<file path="src/rtl/alu_result_serializer.sv">
// Captures a result word from the ALU on OUT_VALID and shifts it out on TX_OUT as a
// frame: start bit 0, WIDTH data bits LSB first, optional parity bit, stop bit 1.
module alu_result_serializer #(
    parameter int WIDTH   = 16,
    parameter int PAR_EN  = 1,
    parameter int PAR_TYP = 0
) (
    input  logic             CLK,
    input  logic             RST,
    input  logic [WIDTH-1:0] ALU_OUT,
    input  logic             OUT_VALID,
    output logic             TX_OUT,
    output logic             BUSY,
    output logic             DROP
);
    // state  | meaning
    // IDLE   | line idle at 1, waiting for OUT_VALID
    // START  | start bit 0 on the line
    // DATA   | WIDTH data bits, LSB first
    // PARITY | parity bit (only reachable when PAR_EN=1)
    // STOP   | stop bit 1; a word offered on exit starts the next frame directly
    typedef enum logic [2:0] {IDLE, START, DATA, PARITY, STOP} state_t;

    localparam int            CW       = (WIDTH > 1) ? $clog2(WIDTH) : 1;
    localparam logic [CW-1:0] LAST_BIT = CW'(WIDTH - 1);
    localparam logic          PAR_INV  = (PAR_TYP != 0);

    state_t           r_state, w_state;
    logic [WIDTH-1:0] r_shift, w_shift;
    logic [CW-1:0]    r_cnt, w_cnt;
    logic             r_par, w_par;
    logic             r_tx, w_tx;
    logic             r_busy, w_busy;
    logic             r_drop, w_drop;
    logic             w_capture;

    // Outputs are registered, so each branch computes the line level of the next cycle.
    always_comb begin
        w_state   = r_state;
        w_shift   = r_shift;
        w_cnt     = r_cnt;
        w_par     = r_par;
        w_tx      = 1'b1;
        w_drop    = 1'b0;
        w_capture = 1'b0;
        case (r_state)
            IDLE: begin
                w_capture = OUT_VALID;
            end
            START: begin
                w_state = DATA;
                w_tx    = r_shift[0];
                w_shift = r_shift >> 1;
                w_cnt   = '0;
                w_drop  = OUT_VALID;
            end
            DATA: begin
                w_drop = OUT_VALID;
                if (r_cnt == LAST_BIT) begin
                    if (PAR_EN != 0) begin
                        w_state = PARITY;
                        w_tx    = r_par;
                    end else begin
                        w_state = STOP;
                    end
                end else begin
                    w_tx    = r_shift[0];
                    w_shift = r_shift >> 1;
                    w_cnt   = r_cnt + 1'b1;
                end
            end
            PARITY: begin
                w_state = STOP;
                w_drop  = OUT_VALID;
            end
            STOP: begin
                if (OUT_VALID) w_capture = 1'b1;
                else           w_state   = IDLE;
            end
            default: w_state = IDLE;
        endcase
        if (w_capture) begin
            w_state = START;
            w_shift = ALU_OUT;
            w_par   = (^ALU_OUT) ^ PAR_INV;
            w_cnt   = '0;
            w_tx    = 1'b0;
        end
        w_busy = (w_state != IDLE);
    end

    always_ff @(posedge CLK or negedge RST) begin
        if (!RST) begin
            r_state <= IDLE;
            r_shift <= '0;
            r_cnt   <= '0;
            r_par   <= 1'b0;
            r_tx    <= 1'b1;
            r_busy  <= 1'b0;
            r_drop  <= 1'b0;
        end else begin
            r_state <= w_state;
            r_shift <= w_shift;
            r_cnt   <= w_cnt;
            r_par   <= w_par;
            r_tx    <= w_tx;
            r_busy  <= w_busy;
            r_drop  <= w_drop;
        end
    end

    assign TX_OUT = r_tx;
    assign BUSY   = r_busy;
    assign DROP   = r_drop;
endmodule

</file>
<file path="config.mk">
export PLATFORM = asap7
export DESIGN_NAME = alu_result_serializer
export DESIGN_NICKNAME = d
export VERILOG_FILES = /design/src/rtl/alu_result_serializer.sv
export SDC_FILE = /design/constraint.sdc
export NUM_CORES = 1
export LEC_CHECK = 0
export BUFFER_PORTS_ARGS = -buffer_cell BUFx3_ASAP7_75t_R
export CORE_MARGIN = 0.5
export CORE_UTILIZATION = 49
export CORNER = WC
export CTS_CLUSTER_DIAMETER = 5
export CTS_CLUSTER_SIZE = 25
export DETAILED_ROUTE_END_ITERATION = 12
export GPL_ROUTABILITY_DRIVEN = 0
export PLACE_DENSITY = 0.79
export SLEW_MARGIN = 20
export SYNTH_ARGS = -nofsm -noshare
export SYNTH_HDL_FRONTEND = slang
export SYNTH_SLANG_ARGS = --single-unit
</file>
<file path="constraint.sdc">
# times in ps, capacitances in fF
create_clock -name CLK -period 1130 [get_ports CLK]
set_input_delay 56.5 -clock CLK [delete_from_list [all_inputs] [get_ports CLK]]
set_output_delay 56.5 -clock CLK [all_outputs]
set_load 1 [all_outputs]
</file>
<file path="asap7_excerpts/config.mk">
# Excerpt of asap7/config.mk
# A value set with ?= is a default, which the design's own settings replace.
export DONT_USE_CELLS          = *x1p*_ASAP7* *xp*_ASAP7*
export DONT_USE_CELLS          += SDF* ICG*
export PLACE_DENSITY ?= 0.60
export MIN_ROUTING_LAYER       ?= M2
export MIN_CLK_ROUTING_LAYER   ?= M4
export MAX_ROUTING_LAYER       ?= M7
</file>
<file path="asap7_excerpts/tech.lef">
# Excerpt of asap7/lef/asap7_tech_1x_201209.lef
LAYER M2
  TYPE ROUTING ;
  DIRECTION HORIZONTAL ;
  WIDTH 0.018 ;
  PITCH 0.045 0.036 ;
END M2
LAYER M3
  TYPE ROUTING ;
  DIRECTION VERTICAL ;
  PITCH 0.036 ;
  WIDTH 0.018 ;
END M3
LAYER M4
  TYPE ROUTING ;
  DIRECTION HORIZONTAL ;
  PITCH 0.048 ;
  WIDTH 0.024 ;
END M4
LAYER M5
  TYPE ROUTING ;
  DIRECTION VERTICAL ;
  PITCH 0.048 ;
  WIDTH 0.024 ;
END M5
LAYER M6
  TYPE ROUTING ;
  DIRECTION HORIZONTAL ;
  PITCH 0.064 ;
  WIDTH 0.032 ;
END M6
LAYER M7
  TYPE ROUTING ;
  DIRECTION VERTICAL ;
  PITCH 0.064 ;
  WIDTH 0.032 ;
  TYPE ROUTING ;
  DIRECTION VERTICAL ;
END M7
# Excerpt of asap7/lef/asap7sc7p5t_28_R_1x_220121a.lef
SITE asap7sc7p5t
  CLASS CORE ;
  SIZE 0.054 BY 0.270 ;
END asap7sc7p5t
</file>
<file path="asap7_excerpts/setRC.tcl">
# Excerpt of asap7/setRC.tcl
# kohm/um and fF/um, for estimates until the routed wires are extracted.
set_layer_rc -layer M2 -resistance 4.62311E-02 -capacitance 1.84542E-01
set_layer_rc -layer M3 -resistance 3.63251E-02 -capacitance 1.53955E-01
set_layer_rc -layer M4 -resistance 2.03083E-02 -capacitance 1.89434E-01
set_layer_rc -layer M5 -resistance 1.93005E-02 -capacitance 1.71593E-01
set_layer_rc -layer M6 -resistance 1.18619E-02 -capacitance 1.76146E-01
set_layer_rc -layer M7 -resistance 1.25311E-02 -capacitance 1.47030E-01
set_wire_rc -signal -resistance 3.23151E-02 -capacitance 1.73323E-01
set_wire_rc -clock -resistance 5.13971E-02 -capacitance 1.44549E-01
</file>
<file path="asap7_excerpts/cells.lib">
/* Excerpt of the cell library that the flow read, with its values unchanged. It holds, for a
   selection of cell families, the type with the most total area after synthesis of the first run.
   Some cells of the worst setup path after layout of the first run are included. Delay tables are
   given for some arcs of that path. Further tables are examples, with their first few index points
   only. Units and nominal conditions, the same in each file, are given once. Other cells,
   attributes and tables are omitted. */
/* asap7/lib/NLDM/asap7sc7p5t_AO_RVT_SS_nldm_211120.lib.gz */
library (asap7sc7p5t_AO_RVT_SS_nldm_211120) {
  delay_model : table_lookup;
  capacitive_load_unit (1,ff);
  leakage_power_unit : "1pW";
  time_unit : "1ps";
  voltage_unit : "1V";
  nom_temperature : 100;
  nom_voltage : 0.63;
  operating_conditions (PVT_0P63V_100C) {
    process : 1;
    temperature : 100;
    voltage : 0.63;
  }
  cell (AOI21x1_ASAP7_75t_R) {
    area : 0.11664;
    leakage_power () {
      value : 1808.77;
    }
    pin (Y) {
      direction : output;
      function : "(!A1 * !B) + (!A2 * !B)";
    }
    pin (A1) {
      direction : input;
      capacitance : 1.02945;
      rise_capacitance : 1.02081;
      fall_capacitance : 1.02945;
    }
    pin (A2) {
      direction : input;
      capacitance : 0.885352;
      rise_capacitance : 0.885352;
      fall_capacitance : 0.883103;
    }
    pin (B) {
      direction : input;
      capacitance : 1.06635;
      rise_capacitance : 1.06635;
      fall_capacitance : 1.06424;
    }
  }
}
/* asap7/lib/NLDM/asap7sc7p5t_SEQ_RVT_SS_nldm_220123.lib */
library (asap7sc7p5t_SEQ_RVT_SS_nldm_220123) {
  lu_table_template (delay_template_7x7) {
    variable_1 : input_net_transition;
    variable_2 : total_output_net_capacitance;
  }
  power_lut_template (passive_power_template_7x1) {
    variable_1 : input_transition_time;
  }
  cell (DFFASRHQNx1_ASAP7_75t_R) {
    area : 0.37908;
    leakage_power () {
      value : 4004.39;
    }
    pin (QN) {
      direction : output;
      function : "IQN";
      timing () {
        related_pin : "CLK";
        timing_sense : non_unate;
        timing_type : rising_edge;
        cell_rise (delay_template_7x7) {
          index_1 ("5, 10, 20, 40, 80, 160, 320");
          index_2 ("0.72, 1.44, 2.88, 5.76, 11.52, 23.04, 46.08");
          values ( \
            "75.4111, 83.5419, 97.0244, 119.339, 158.132, 232.379, 380.235", \
            "77.2531, 85.3986, 98.8772, 121.191, 159.987, 234.236, 382.081", \
            "80.9714, 89.1247, 102.605, 124.919, 163.711, 237.961, 385.814", \
            "87.9139, 96.0466, 109.524, 131.846, 170.7, 245.036, 392.446", \
            "98.813, 106.946, 120.426, 142.748, 181.592, 255.913, 403.476", \
            "114.235, 122.371, 135.837, 158.144, 196.988, 271.286, 418.959", \
            "135.732, 143.872, 157.338, 179.663, 218.5, 292.651, 440.443" \
          );
        }
      }
    }
    pin (CLK) {
      direction : input;
      capacitance : 0.433982;
      rise_capacitance : 0.433982;
      fall_capacitance : 0.433396;
      internal_power () {
        when : "(!D * !RESETN * !SETN * !QN)";
        rise_power (passive_power_template_7x1) {
          index_1 ("5, 10");
          values ( \
            "0.212268, 0.210696" \
          );
        }
      }
    }
    pin (D) {
      direction : input;
      capacitance : 0.527811;
      rise_capacitance : 0.527811;
      fall_capacitance : 0.521693;
    }
    pin (RESETN) {
      direction : input;
      capacitance : 0.704025;
      rise_capacitance : 0.704025;
      fall_capacitance : 0.701066;
    }
    pin (SETN) {
      direction : input;
      capacitance : 1.02641;
      rise_capacitance : 1.02641;
      fall_capacitance : 1.0259;
    }
    ff (IQN,IQNN) {
      clear : "!SETN";
      clocked_on : "CLK";
      next_state : "!D";
      preset : "!RESETN";
    }
  }
}
/* asap7/lib/NLDM/asap7sc7p5t_SIMPLE_RVT_SS_nldm_211120.lib.gz */
library (asap7sc7p5t_SIMPLE_RVT_SS_nldm_211120) {
  lu_table_template (delay_template_7x7_x1) {
    variable_1 : input_net_transition;
    variable_2 : total_output_net_capacitance;
  }
  power_lut_template (power_template_7x7_x1) {
    variable_1 : input_transition_time;
    variable_2 : total_output_net_capacitance;
  }
  cell (AND3x1_ASAP7_75t_R) {
    area : 0.08748;
    leakage_power () {
      value : 1507.8;
    }
    pin (Y) {
      direction : output;
      function : "(A * B * C)";
    }
    pin (A) {
      direction : input;
      capacitance : 0.548668;
      rise_capacitance : 0.547046;
      fall_capacitance : 0.548668;
    }
    pin (B) {
      direction : input;
      capacitance : 0.511133;
      rise_capacitance : 0.511133;
      fall_capacitance : 0.501984;
    }
    pin (C) {
      direction : input;
      capacitance : 0.510343;
      rise_capacitance : 0.510343;
      fall_capacitance : 0.499426;
    }
  }
  cell (NAND2x2_ASAP7_75t_R) {
    area : 0.1458;
    pin (Y) {
      direction : output;
      function : "(!A) + (!B)";
      timing () {
        related_pin : "A";
        timing_sense : negative_unate;
        timing_type : combinational;
        cell_rise (delay_template_7x7_x1) {
          index_1 ("5, 10, 20, 40, 80, 160, 320");
          index_2 ("1.44, 2.88, 5.76, 11.52, 23.04, 46.08, 92.16");
          values ( \
            "14.9788, 19.7408, 29.1277, 47.7103, 84.7072, 158.603, 306.278", \
            "16.5753, 21.4107, 30.8339, 49.3791, 86.3602, 160.253, 307.951", \
            "20.1572, 24.9434, 34.3372, 53.0471, 89.985, 163.855, 311.448", \
            "26.9107, 32.4294, 42.0363, 60.6491, 97.5008, 171.612, 319.225", \
            "36.1558, 43.7543, 56.1302, 75.4847, 112.696, 186.399, 333.479", \
            "49.1824, 59.5327, 76.3554, 102.763, 143.117, 216.346, 364.073", \
            "67.3829, 81.1114, 104.489, 140.432, 195.75, 278.498, 424.51" \
          );
        }
      }
    }
    pin (A) {
      direction : input;
      capacitance : 1.79122;
      rise_capacitance : 1.79122;
      fall_capacitance : 1.73033;
    }
    pin (B) {
      direction : input;
      capacitance : 1.91095;
      rise_capacitance : 1.91095;
      fall_capacitance : 1.90864;
    }
  }
  cell (OR3x1_ASAP7_75t_R) {
    area : 0.08748;
    pin (Y) {
      direction : output;
      function : "(A) + (B) + (C)";
      timing () {
        related_pin : "A";
        timing_sense : positive_unate;
        timing_type : combinational;
        cell_fall (delay_template_7x7_x1) {
          index_1 ("5, 10, 20, 40, 80, 160, 320");
          index_2 ("0.72, 1.44, 2.88, 5.76, 11.52, 23.04, 46.08");
          values ( \
            "40.2782, 45.7847, 54.8203, 70.3233, 98.9317, 154.837, 266.233", \
            "41.0128, 46.5391, 55.5728, 71.062, 99.6926, 155.596, 266.997", \
            "43.2267, 48.7517, 57.772, 73.2835, 101.901, 157.831, 269.216", \
            "48.7704, 54.2611, 63.2867, 78.7947, 107.433, 163.352, 274.741", \
            "58.1873, 64.1409, 73.3708, 89.0467, 117.685, 173.83, 285.179", \
            "71.2779, 77.2032, 86.6937, 102.781, 132.016, 187.896, 299.295", \
            "89.822, 96.1613, 106.068, 122.492, 151.865, 208.502, 320.693" \
          );
        }
      }
    }
    pin (A) {
      direction : input;
      capacitance : 0.549179;
      rise_capacitance : 0.549179;
      fall_capacitance : 0.548439;
    }
    pin (B) {
      direction : input;
      capacitance : 0.510903;
      rise_capacitance : 0.504309;
      fall_capacitance : 0.510903;
    }
    pin (C) {
      direction : input;
      capacitance : 0.511424;
      rise_capacitance : 0.50249;
      fall_capacitance : 0.511424;
    }
  }
  cell (XNOR2x2_ASAP7_75t_R) {
    area : 0.16038;
    leakage_power () {
      value : 3279.96;
    }
    pin (Y) {
      direction : output;
      function : "(A * B) + (!A * !B)";
      internal_power () {
        related_pin : "B";
        when : "!A";
        rise_power (power_template_7x7_x1) {
          index_1 ("5, 10");
          index_2 ("1.44, 2.88, 5.76");
          values ( \
            "0.379542, 0.384957, 0.390199", \
            "0.376069, 0.38137, 0.386632" \
          );
        }
      }
    }
    pin (A) {
      direction : input;
      capacitance : 0.902191;
      rise_capacitance : 0.901377;
      fall_capacitance : 0.902191;
    }
    pin (B) {
      direction : input;
      capacitance : 0.858791;
      rise_capacitance : 0.858791;
      fall_capacitance : 0.773648;
    }
  }
}
</file>
# Yosys cells after proc, flatten, opt, wreduce, memory -nomap -nowiden
# Cells that the tools add are included.
# W data, S select, Z words.
[op_classes] add_sub_neg=1 n_eq_ne=6 muxes=16 reduce_logical=6
[op_table] op="$mux W16" count=2
[op_table] op="$pmux W16 S2" count=1
[op_table] op="$reduce_xor A16 Y1" count=1
[op_table] op="$pmux W3 S5" count=1
[op_table] op="$mux W3" count=3
[op_table] op="$mux W4" count=2
[op_table] op="$pmux W4 S2" count=1
[op_table] op="$eq A3 B2 Y1 const B" count=2
[op_table] op="$reduce_bool A3 Y1" count=2
[op_table] op="$add A4 B1 Y4 const B" count=1
[op_table] op="$eq A4 B4 Y1 const B" count=1
[op_table] op="$mux W1" count=4
[op_table] op="$pmux W1 S2" count=2
[op_table] op="$eq A3 B1 Y1 const B" count=1
[op_table] op="$eq A3 B3 Y1 const B" count=1
[op_table] op="$logic_not A3 Y1" count=1
[op_table] op="$ne A3 B3 Y1 const B" count=1
[op_table] op="$reduce_or A3 Y1" count=1
[op_table] op="$reduce_and A2 Y1" count=1
[word_totals] regBits=27 in_bits=19 output_inout_bits=3 elab_cells=36

# Longest topological paths before layout
# Gate-level depths: netlist of the first run.
[logic_depth] word_depth=5 mapped_depth=8 mapped_depth_nobuf=5

# Worst setup path after synthesis of the first run
# OpenSTA, ideal clock, no wires.
[synth_timing] kind="reg-to-reg" from="register r_state[0]" to="register r_shift[0]" setup_ps=37.3 arrival_time_ps=367.0 t_required_ps=1092.7 path_slack_ps=725.7 path_stages_with_launch=9 path_buffers=3 path_cell_list="DFFASRHQNx1 -> INVx2 -> OR3x1 -> BUFx6f -> OR2x2 -> BUFx6f -> BUFx3 -> AND3x1 -> AOI21x1"
[synth_via] elab_chain_len=4 elab_cells_between_ends=10
[synth_rtl] item="start: declaration" line_no="28" text="state_t r_state, w_state;"
[synth_rtl] item="start signal: assignment" line_no="102" text="r_state <= w_state;"
[synth_rtl] item="$eq A3 B3 Y1 or $logic_not A3 Y1 (tied branches)" line_no="46" text="case (r_state)"
[synth_rtl] item="$pmux W1 S2" line_no="46"
[synth_rtl] item="$ne A3 B3 Y1 (no source line) or $reduce_bool A3 Y1 (tied branches)"
[synth_rtl] item="$reduce_and A2 Y1 (no source line)"
[synth_rtl] item="end signal: assignment" line_no="103" text="r_shift <= w_shift;"
[synth_rtl] item="end: declaration" line_no="29" text="logic [WIDTH-1:0] r_shift, w_shift;"
# Parallel ways exist; a longest one is shown, timed or not.
# A chain may end at the register's enable or synchronous reset.

# Final worst setup path of the first run
[layout_timing] from="register r_state[0]" to="register r_cnt[0]"
[layout_via] elab_chain_len=4 elab_cells_between_ends=10
[layout_rtl] item="$eq A3 B3 Y1 or $logic_not A3 Y1 (tied branches)" line_no="46"
[layout_rtl] item="$pmux W1 S2" line_no="46"
[layout_rtl] item="$ne A3 B3 Y1 (no source line) or $reduce_bool A3 Y1 (tied branches)"
[layout_rtl] item="$reduce_and A2 Y1 (no source line)"
[layout_rtl] item="end signal: assignment" line_no="104" text="r_cnt <= w_cnt;"
[layout_rtl] item="end: declaration" line_no="30" text="logic [CW-1:0] r_cnt, w_cnt;"
# Parallel ways exist; a longest one is shown, timed or not.

# Use of the excerpt's cells after synthesis of the first run
[synth_cell_usage] cell_type="DFFASRHQNx1" count=27 total_area_um2=10.235
[synth_cell_usage] cell_type="XNOR2x2" count=14 total_area_um2=2.245
[synth_cell_usage] cell_type="AOI21x1" count=16 total_area_um2=1.866
[synth_cell_usage] cell_type="AND3x1" count=18 total_area_um2=1.575
[synth_cell_usage] cell_type="OR3x1" count=2 total_area_um2=0.175
[synth_cell_usage] cell_type="NAND2x2" count=1 total_area_um2=0.146
[synth_cell_usage] cell_type="types not in the excerpt (20)" count=81 total_area_um2=7.494
[synth_cell_usage] cell_type="all cells" count=159 total_area_um2=23.736

# Worst setup path after layout of the first run, arc by arc
# With extracted wires. A load is pins plus wire; the timer also models wire resistance, so a delay can differ from the table's value at that load.
[layout_launch] kind="reg-to-reg" launch_clk_at_ps=74.0
[layout_path_arcs] cell_type="DFFASRHQNx1" pins="CLK -> QN" edge_in_out="rise -> rise" wire_delay_in_ps=0.0 input_transition_ps=66.6 fanout=6 output_load_fF=5.17 arc_delay_ps=134.4 out_arrival_ps=208.4
[layout_path_arcs] cell_type="INVx2" pins="A -> Y" edge_in_out="rise -> fall" wire_delay_in_ps=0.2 input_transition_ps=95.8 fanout=3 output_load_fF=1.76 arc_delay_ps=26.6 out_arrival_ps=235.1
[layout_path_arcs] cell_type="OR3x1" pins="A -> Y" edge_in_out="fall -> fall" wire_delay_in_ps=0.1 input_transition_ps=29.6 fanout=8 output_load_fF=5.61 arc_delay_ps=74.7 out_arrival_ps=310.0
[layout_path_arcs] cell_type="OR2x2" pins="A -> Y" edge_in_out="fall -> fall" wire_delay_in_ps=0.7 input_transition_ps=69.8 fanout=17 output_load_fF=12.84 arc_delay_ps=82.1 out_arrival_ps=392.8
[layout_path_arcs] cell_type="NAND2x2" pins="A -> Y" edge_in_out="fall -> rise" wire_delay_in_ps=0.7 input_transition_ps=77.4 fanout=17 output_load_fF=16.41 arc_delay_ps=89.5 out_arrival_ps=483.0
[layout_path_arcs] cell_type="OA21x2" pins="A2 -> Y" edge_in_out="rise -> rise" wire_delay_in_ps=1.0 input_transition_ps=138.4 fanout=1 output_load_fF=0.57 arc_delay_ps=56.8 out_arrival_ps=540.8
[layout_capture] arrival_time_ps=540.9 t_required_ps=1182.0 path_slack_ps=641.1

==> results of run 1 <==
-- layout make-up --
cell class              count  area [um^2]  area share (%)
flip-flops and latches     27         10.2            37.0
inverters                   9        0.408            1.48
multi-input cells         112         11.8            42.8
clock buffers               4        0.423            1.53
tie cells                  27         1.18            4.27
repair buffers             25         2.13            7.70
well taps                  50         1.46            5.27
-- per-stage QoR --
stage | hold WS, ps | utilization [%]
after floorplan | 13.7 | -
after global placement | 79.3 | 57.9
after detailed placement | 80.2 | 57.9
after CTS | 0.972 | 59.1
after global routing | 3.46 | 59.3
final | -0.385 | 59.3
-- state kept, by name, indices dropped and copies added, names as in the netlist --
register and count:
r_shift 16, BUSY 1, r_cnt 4, DROP 1, r_par 1, r_state 3
TX_OUT 1
-- kinds of logic after synthesis --
group | after synthesis | synth area share [%]
AND/OR/NAND/NOR | 51 | 19.4
AO/OA/AOI/OAI | 46 | 20.3
flip-flops | 27 | 43.1
buffers and inverters | 19 | 6.88
XOR/XNOR | 15 | 10.1
other | 1 | 0.184
-- power by group --
group | switching (mW) | total (mW) | internal, mW
Combinational | 0.0268 | 0.0543 | 0.0273
Clock | 0.00640 | 0.0115 | 0.00508
Sequential | 0.00803 | 0.0437 | 0.0356
-- cells in the final DEF (no fill, tap or decap), types with 2 or more instances in the layout --
cell type    instances
OA21x2               4
XNOR2x2             14
AO21x1              21
TIEHIx1             27
AO22x2               2
INVx1                8
AND2x2               5
NAND2x1              5
AND3x1              18
OR3x1                2
BUFx2                7
NOR2x1              17
AOI22x1              2
AOI21x1             16
BUFx3               21
DFFASRHQNx1         27
-- worst paths after layout --
| path | from | to | slack, ps | cells after the start |
|---|---|---|---|---|
| min | RST | r_shift[10]$_DFFE_PN0P_ | -0.4 | 2 |
| min in group CLK | OUT_VALID | DROP$_DFF_PN0_ | 23 | 3 |
| max | r_state[0]$_DFF_PN0_ | r_cnt[0]$_DFFE_PN0P_ | 641 | 5 |
| max reg2reg | r_state[0]$_DFF_PN0_ | r_cnt[0]$_DFFE_PN0P_ | 641 | 5 |
| min reg2reg | r_shift[7]$_DFFE_PN0P_ | r_shift[7]$_DFFE_PN0P_ | 82 | 1 |
| max in group asynchronous | RST | TX_OUT$_DFF_PN1_ | 1047 | 2 |
-- what timing repair did --
| action | 4_1_cts | 5_1_grt |
|---|---|---|
| resized for setup | 0 | 0 |
| hold endpoints to repair | 27 | 1 |
| hold buffers | 2 | 1 |
-- worst reg2reg max path: stages (launching register included) --
cell,delay (ps)
DFFASRHQNx1,134
INVx2,27
OR3x1,75
OR2x2,83
NAND2x2,90
OA21x2,58
-- synth_stat cells --
library cell,count,area share (%)
XNOR2x2,14,9.5
BUFx3,3,1.1
INVx1,8,1.5
INVx2,1,0.25
BUFx12f,1,1.1
OR2x2,1,0.37
BUFx4f,1,0.49
AO22x2,2,1.2
TIEHIx1,1,0.18
AOI22x1,2,1.2
NOR2x1,17,6.3
XOR2x2,1,0.68
BUFx2,2,0.61
AND3x1,18,6.6
NAND2x2,1,0.61
AND2x2,5,1.8
NAND3x1,1,0.68
OA21x2,4,1.7
AOI21x1,16,7.9
BUFx6f,3,1.8
DFFASRHQNx1,27,43
OA211x2,1,0.49
OR3x1,2,0.74
AO21x1,21,7.7
OR4x1,1,0.43
NAND2x1,5,1.8
-- per-layer routing --
layer / part of all wire, % / up-vias / GRT usage (%)
M7: 0 / - / 0
M6: 0 / 0 / 0
M5: 1.7 / 0 / 2.10
M4: 4.8 / 15 / 1.24
M3: 53 / 57 / 15.8
M2: 40 / 793 / 19.5
M1: - / 593 / -
==> impl_metrics.py, run 1 <==
metrics = {
    "status": {
        "outcome": "finished, violations left",
        "violations": "negative hold slack",
    },
    "timing": {
        "drv_slew": 0,
        "finalCritPeriodShare_pct": 43.3,
        "skew_ps": 8.86,
        "timing.hold.ws_ps": -0.385,
        "finalSetupTns_ps": 0,
        "rsz0062_at_grt": "no",
        "finalHoldViolCount": 3,
        "max_freq_ghz": 2.05,
        "setup_slack_ps": 641,
        "setup_violations": 0,
        "slew_headroom_pct": 32.2,
        "period_needed_ps": 489,
        "worst_pin_slew_ps": 217,
    },
    "route": {
        "drcViolationCount": 0,
        "wl_m4_um": 17,
        "via_count": 1458,
        "via_per_inst": 5.74,
        "drt_pass1_iterations": 2,
        "drt_first_iter_violations": 41,
        "wl_um": 351,
        "ant_nets": 0,
        "post_drt_wl_per_cell_um": 1.38,
        "wl_m3_um": 186,
        "wirelength_m2_um": 141,
    },
    "yosys": {
        "syn_area_per_cell_um2": 0.149,
        "ys_warn_count": 1,
        "yosysSeqAreaShare_pct": 43.1,
        "synth.cell_area_um2": 23.7,
        "ys_ff_latch": 27,
        "synth_cell_types": 26,
        "synthCells": 159,
    },
    "placed_design": {
        "dpl.cell_count": 247,
        "place_area_um2": 27.0,
        "port_buffers": 21,
        "dpl.hpwl_um": 264,
        "pre_cts_ws_ps": 649,
    },
    "grt": {
        "track_usage_pct": 7.93,
        "overflow": 0,
        "grt_pass1_wl_um": 604,
        "grt_pass1_vias": 1423,
        "grt_start_max_net_pins": 34,
    },
    "clock_tree": {
        "cts_inserted_buffers": 3,
        "cts_root_buf": "BUFx2",
        "cts.clk_slew.worst_paths_ps": 70,
        "htreeDepth": 1,
        "clkSinkCount": 27,
        "cts_tree": "built",
        "postCtsSetupRepairBufs": 0,
        "clock_latency_ps": 76,
        "cts.path.max_buffers": 2,
    },
    "finish": {
        "nFillCells": 255,
        "fin_area_um2": 27.7,
        "instances_no_fill": 254,
        "drive_gt1_share_pct": 28.9,
        "fin_nets": 224,
        "n_antenna_cell": 0,
        "area_growth_pct": 16.5,
    },
    "floorplan": {
        "initial_core_util_pct": 50.9,
        "core_um2": 46.7,
        "pin_count": 22,
        "row_count": 25,
        "fp.dieArea_um2": 63.3,
        "die_x_um": 7.96,
        "die_y_um": 7.96,
    },
    "critical_path": {
        "crit_path_top_delay_cell": "DFFASRHQNx1",
        "cp_top_family": "simple AND/OR/NAND/NOR gates",
        "worst-path-buf-inv": 1,
        "critPathMaxFanout": 17,
        "cp-end-kind": "register",
        "crit_type": "reg2reg",
        "crit_required_ps": 1182,
        "cp_cell_sequence": "INVx2 -> OR3x1 -> OR2x2 -> NAND2x2 -> OA21x2",
        "cp-start-kind": "register",
        "critPathMaxStageDelay_ps": 134,
        "cp.arrival_ps": 541,
    },
    "worst_hold_path": {
        "hold_path_class": "in2async",
    },
    "power": {
        "powerDensity_mw_per_mm2": 3960,
        "vdd_drop_max_mv": 0.931,
        "power_uw": 109,
        "p_leak_nw": 245,
    },
    "job": {
        "drv_cap": 0,
    },
}
Power figures use the tool's default switching activity.
==> inputs of run 2 (changes only) <==
--- a/config.mk
+++ b/config.mk
@@ -5,6 +5,7 @@
 export SDC_FILE = /design/constraint.sdc
 export NUM_CORES = 1
 export LEC_CHECK = 0
+export ABC_AREA = 1
 export BUFFER_PORTS_ARGS = -buffer_cell BUFx3_ASAP7_75t_R
 export CORE_MARGIN = 0.5
 export CORE_UTILIZATION = 49
==> constraint.sdc (replaced) <==
# times in ps, capacitances in fF
create_clock -name CLK -period 500 [get_ports CLK]
set_input_delay 25 -clock CLK [delete_from_list [all_inputs] [get_ports CLK]]
set_output_delay 25 -clock CLK [all_outputs]
set_load 1 [all_outputs]
==> run 2 against run 1 <==
The run now ends clean. Core utilization grew 2.9 points. Via count shrank 2.3%. Worst hold slack gained 1.6 ps. Sequential share of layout area shrank 0.86 points. Flip-flop and latch count is the same. Critical path type unchanged. Largest cell class unchanged.
==> impl_metrics.py, run 2 <==
metrics = {
    "grt": {
        "grt_pass1_wl_um": 576,
        "overflow": 0,
        "grt_pass1_vias": 1462,
        "track_usage_pct": 7.59,
        "grt_start_max_net_pins": 28,
    },
    "yosys": {
        "synth_flop_cell": "DFFASRHQNx1",
        "synth.most_common_cell": "NOR2x1",
        "synthCells": 149,
        "syn_area_per_cell_um2": 0.153,
        "ys_warn_count": 1,
        "synthXorXnorAreaFrac_pct": 12.0,
        "yosys-top-cells-area": "DFFASRHQNx1 45%, NOR2x1 13%, XOR2x2 11%",
        "yosys-top-cells-count": "34 x NOR2x1, 27 x DFFASRHQNx1, 16 x AOI21x1",
        "synth.cell_area_um2": 22.8,
        "synth_simple_gate_area_share_pct": 16.9,
        "synth_comb_area_leader": "compound AO/OA/AOI/OAI gates",
        "yosysSeqAreaShare_pct": 44.9,
        "synth_top_cell_by_area": "DFFASRHQNx1",
        "synth_compound_area_share_pct": 21.4,
        "ys_ff_latch": 27,
        "async_reset_ff_share_pct": 100,
        "synth_cell_types": 23,
        "yosys.area.top_type_share_pct": 44.9,
        "synthAdderAreaFrac_pct": 0,
    },
    "finish": {
        "final_common_cell": "NOR2x1",
        "fin_area_um2": 28.3,
        "nFillCells": 240,
        "regMostFlops": "r_shift",
        "largest_register_ffs": 16,
        "drive_gt1_share_pct": 36.8,
        "reg_top3": "r_shift: 16 flops, r_cnt: 4 flops, r_state: 3 flops",
        "n_antenna_cell": 0,
        "final_cell_mix": "34 x NOR2x1, 27 x DFFASRHQNx1, 27 x TIEHIx1, 22 x BUFx3, 20 x BUFx2",
        "fin_nets": 232,
        "area_growth_pct": 24.2,
    },
    "critical_path": {
        "worstSetupStartpoint": "r_state[0]$_DFF_PN0_",
        "cp-start-kind": "register",
        "crit_type": "reg2reg",
        "cp.arrival_ps": 497,
        "rrSetupSlack_ps": 52,
        "reg2reg_to": "r_shift[10]$_DFFE_PN0P_",
        "cp-end-kind": "register",
        "worstRegToRegCells": 7,
        "crit_required_ps": 549,
        "crit_end": "r_shift[10]$_DFFE_PN0P_",
        "critPathMaxFanout": 23,
        "reg2reg_from": "r_state[0]$_DFF_PN0_",
    },
    "floorplan": {
        "fp.dieArea_um2": 61.2,
        "initial_core_util_pct": 50.0,
        "pin_count": 22,
        "core_um2": 45.6,
        "die_x_um": 7.82,
        "row_count": 25,
        "die_y_um": 7.82,
    },
    "placed_design": {
        "pre_cts_ws_ps": 65.6,
        "place_area_um2": 27.0,
        "dpl.hpwl_um": 263,
        "port_buffers": 21,
    },
    "clock_tree": {
        "cts.path.max_buffers": 2,
        "cts_inserted_buffers": 3,
        "cts_tree": "built",
        "clkSinkCount": 27,
        "post_cts_resize_count": 0,
        "clock_latency_ps": 74,
        "cts.clk_slew.worst_paths_ps": 64,
        "cts_root_buf": "BUFx2",
        "htreeDepth": 1,
    },
    "timing": {
        "skew_ps": 7.08,
        "setup_slack_ps": 52.3,
        "period_needed_ps": 448,
        "finalCritPeriodShare_pct": 89.5,
        "drv_slew": 0,
        "worst_pin_slew_ps": 178,
        "rsz0062_at_grt": "no",
        "timing.hold.ws_ps": 1.26,
        "finalSetupTns_ps": 0,
        "finalHoldViolCount": 0,
        "setup_violations": 0,
        "slew_headroom_pct": 44.3,
        "max_freq_ghz": 2.23,
    },
    "route": {
        "drt_pass1_iterations": 2,
        "via_count": 1424,
        "drcViolationCount": 0,
        "drt_first_iter_violations": 21,
        "via_per_inst": 5.44,
        "ant_nets": 0,
        "post_drt_wl_per_cell_um": 1.26,
        "wl_um": 330,
    },
    "status": {
        "outcome": "finished clean",
    },
    "job": {
        "drv_cap": 0,
    },
    "power": {
        "powerDensity_mw_per_mm2": 9410,
        "p_leak_nw": 252,
        "power_uw": 266,
        "vdd_drop_max_mv": 3.06,
    },
    "worst_hold_path": {
        "hold_path_class": "in2reg",
    },
}
-- run 2: changes by cell type after synthesis, sizes merged, moves of 2 or more --
cell   before  now
AND2        5    1
AND3       18    2
AO21       21   23
AO22        2    0
BUF        10    6
NAND2       6    3
NOR2       17   35
OAI22       0    2
XNOR2      14    2
XOR2        1   15
-- run 2: repair_timing --
item / in CTS / in global routing
setup buffers: 0 / 0
endpoints found under the hold margin: 35 / 3
hold buffers: 11 / 3
-- run 2: final cells by class --
cell class	count	area [um^2]	share of cell area (%)
timing repair buffer	39	3.24	11.4
inverter	10	0.452	1.60
sequential	27	10.2	36.1
multi-input combinational	105	11.5	40.5
clock buffer	4	0.292	1.03
tap	50	1.46	5.15
tie	27	1.18	4.17
-- run 2: per-stage QoR --
step,utilization [%],std cells
floorplan,-,175
global placement,59.3,244
detailed placement,59.3,244
CTS,61.7,259
global route,62.1,262
finish,62.1,262
-- run 2: layer usage --
| metal | part of all wire, % | GRT usage [%] | routed length [um] |
|---|---|---|---|
| M7 | 0 | 0 | 0 |
| M6 | 0 | 0 | 0 |
| M5 | 2.4 | 2.13 | 8 |
| M4 | 6.4 | 1.62 | 21 |
| M3 | 55 | 16.9 | 180 |
| M2 | 36 | 16.0 | 119 |
-- run 2: kinds of logic (layout without fill, tap and decap cells) --
logic type | after synthesis | count (layout)
XOR/XNOR | 17 | 17
AND/OR/NAND/NOR | 42 | 42
flip-flops | 27 | 27
AO/OA/AOI/OAI | 46 | 46
other | 1 | 27
buffers and inverters | 16 | 53
-- run 2: worst min path at each step --
stage                           start                 endpoint  slack [ps]  cells after the start
after floorplan                   RST         TX_OUT$_DFF_PN1_         -18                      0
after global placement            RST     r_cnt[0]$_DFFE_PN0P_          48                      1
after detailed placement          RST     r_cnt[0]$_DFFE_PN0P_          49                      1
after CTS                 ALU_OUT[12]  r_shift[12]$_DFFE_PN0P_         0.2                      4
after global routing       ALU_OUT[7]   r_shift[7]$_DFFE_PN0P_           1                      4
final                     ALU_OUT[11]  r_shift[11]$_DFFE_PN0P_           1                      4
-- run 2: worst max-delay path: stages, from the launching register on --
cell	delay (ps)
DFFASRHQNx1	124
NAND2x2	45
NOR2x2	42
INVx2	51
AOI22x1	35
BUFx3	66
NOR2x1	24
AO21x2	29
-- run 2: where the power goes --
part / internal (mW) / leakage [nW] / switching, mW
clock: 0.00637 / 3.77 / 0.0136
sequential: 0.0822 / 62.0 / 0.0199
combinational: 0.0730 / 187 / 0.0710
==> inputs of run 3 (changes only) <==
--- a/config.mk
+++ b/config.mk
@@ -5,7 +5,6 @@
 export SDC_FILE = /design/constraint.sdc
 export NUM_CORES = 1
 export LEC_CHECK = 0
-export ABC_AREA = 1
 export BUFFER_PORTS_ARGS = -buffer_cell BUFx3_ASAP7_75t_R
 export CORE_MARGIN = 0.5
 export CORE_UTILIZATION = 49
==> run 3 against run 2 <==
Core utilization shrank 2.1 points. Register-to-register slack better by 2 ps. Die area grew 3.6%. Fmax grew 0.42%. Critical path type unchanged. Largest power group unchanged. Critical endpoint is now r_shift[8]$_DFFE_PN0P_. Cell count is 0.76% lower. Clock power increased by 6%. Non-clock buffer count is 8 lower. Combinational power is 13% lower.
==> impl_metrics.py, run 3 (synthesis gave the netlist of run 1 again) <==
metrics = {
    "status": {
        "outcome": "finished clean",
    },
    "critical_path": {
        "crit_type": "reg2reg",
        "cp-end-kind": "register",
        "critPathMaxFanout": 16,
        "worstSetupStartpoint": "r_state[0]$_DFF_PN0_",
        "cp-start-kind": "register",
        "reg2reg_from": "r_state[0]$_DFF_PN0_",
        "cp.arrival_ps": 495,
        "crit_required_ps": 549,
    },
    "grt": {
        "grt_pass1_vias": 1463,
        "grt_start_max_net_pins": 34,
        "track_usage_pct": 7.99,
        "grt_pass1_wl_um": 611,
        "overflow": 0,
    },
    "route": {
        "wirelength_m2_um": 139,
        "wl_m4_um": 22,
        "wl_um": 357,
        "post_drt_wl_per_cell_um": 1.37,
        "wl_m3_um": 186,
        "via_per_inst": 5.82,
        "ant_nets": 0,
        "routed.top_layer": "M5",
        "drcViolationCount": 0,
        "via_count": 1513,
        "drt_pass1_iterations": 3,
        "drt_first_iter_violations": 20,
    },
    "timing": {
        "max_freq_ghz": 2.24,
        "finalHoldViolCount": 0,
        "timing.hold.ws_ps": 4.03,
        "slew_headroom_pct": 43.6,
        "rsz0062_at_grt": "no",
        "finalSetupTns_ps": 0,
        "period_needed_ps": 446,
        "worst_pin_slew_ps": 181,
        "skew_ps": 8.76,
        "setup_violations": 0,
        "drv_slew": 0,
        "finalCritPeriodShare_pct": 89.2,
    },
    "clock_tree": {
        "cts.path.max_buffers": 2,
        "htreeDepth": 1,
        "clock_latency_ps": 78,
        "cts_root_buf": "BUFx2",
        "clkSinkCount": 27,
        "cts_inserted_buffers": 3,
        "cts_tree": "built",
        "cts.clk_slew.worst_paths_ps": 74,
    },
    "finish": {
        "area_growth_pct": 18.1,
        "regMostFlops": "r_shift",
        "utilization_pct": 60.1,
        "fin_nets": 230,
        "drive_gt1_share_pct": 31.0,
        "final_cell_mix": "27 x DFFASRHQNx1, 27 x TIEHIx1, 21 x AO21x1, 21 x BUFx3, 18 x AND3x1",
        "fin_area_um2": 28.0,
        "largest_register_ffs": 16,
        "instances_no_fill": 260,
        "n_antenna_cell": 0,
        "reg_top3": "r_shift: 16 flops, r_cnt: 4 flops, r_state: 3 flops",
    },
    "job": {
        "drv_cap": 0,
    },
    "placed_design": {
        "dpl.cell_count": 250,
        "place_area_um2": 27.3,
        "dpl.hpwl_um": 274,
        "port_buffers": 21,
    },
    "floorplan": {
        "die_y_um": 7.96,
        "initial_core_util_pct": 50.9,
        "fp.dieArea_um2": 63.3,
        "die_x_um": 7.96,
        "core_um2": 46.7,
        "pin_count": 22,
        "row_count": 25,
    },
    "worst_hold_path": {
        "hold_path_class": "in2async",
    },
    "power": {
        "vdd_drop_max_mv": 2.14,
        "p_leak_nw": 250,
        "powerDensity_mw_per_mm2": 8740,
    },
}
## run 3: routing by layer
layer	up-vias	track usage [%]
M2	823	18.6
M3	69	16.4
M1	605	-
M5	0	2.53
M4	16	1.38
M7	-	0
M6	0	0
## run 3: report_power, final
group,internal [mW],switching (mW)
combinational,0.0631,0.0619
sequential,0.0804,0.0179
clock,0.00580,0.0154
## run 3: final timing paths
path                                          end  slack, ps  depth (start not counted)
min                        r_shift[9]$_DFFE_PN0P_          4                          3
max reg2reg                r_shift[8]$_DFFE_PN0P_         54                          6
min in group CLK                   DROP$_DFF_PN0_         11                          4
max                        r_shift[8]$_DFFE_PN0P_         54                          6
min reg2reg                r_shift[1]$_DFFE_PN0P_         81                          1
max in group asynchronous        TX_OUT$_DFF_PN1_        398                          3
## run 3: final cells by class
| cell class | count | area [um^2] |
|---|---|---|
| timing repair buffer | 31 | 2.61 |
| clock inverter | 1 | 0.0875 |
| multi-input combinational | 112 | 11.8 |
| tie | 27 | 1.18 |
| tap | 50 | 1.46 |
| fill | 249 | 18.6 |
| sequential | 27 | 10.2 |
| clock buffer | 3 | 0.219 |
| inverter | 9 | 0.408 |
## run 3: metrics by stage
| step | setup slack (ps) | total power, mW |
|---|---|---|
| global placement | 63.2 | 0.223 |
| CTS | 53.1 | 0.246 |
| global route | 38.5 | 0.254 |
| detailed placement | 59.2 | 0.225 |
| finish | 54.2 | 0.245 |
| floorplan | 95.7 | 0.218 |
## run 3: worst max-delay path, stage by stage (launching register included)
cell	delay, ps
DFFASRHQNx1	136
INVx2	26
OR3x1	77
OR2x2	54
BUFx2	60
AND3x1	40
AOI21x1	20
## run 3: timing repair
item                      4_1_cts  5_1_grt
hold buffers                    6        0
hold endpoints to repair       30        0
gates resized for setup         0        0
setup buffers                   0        0
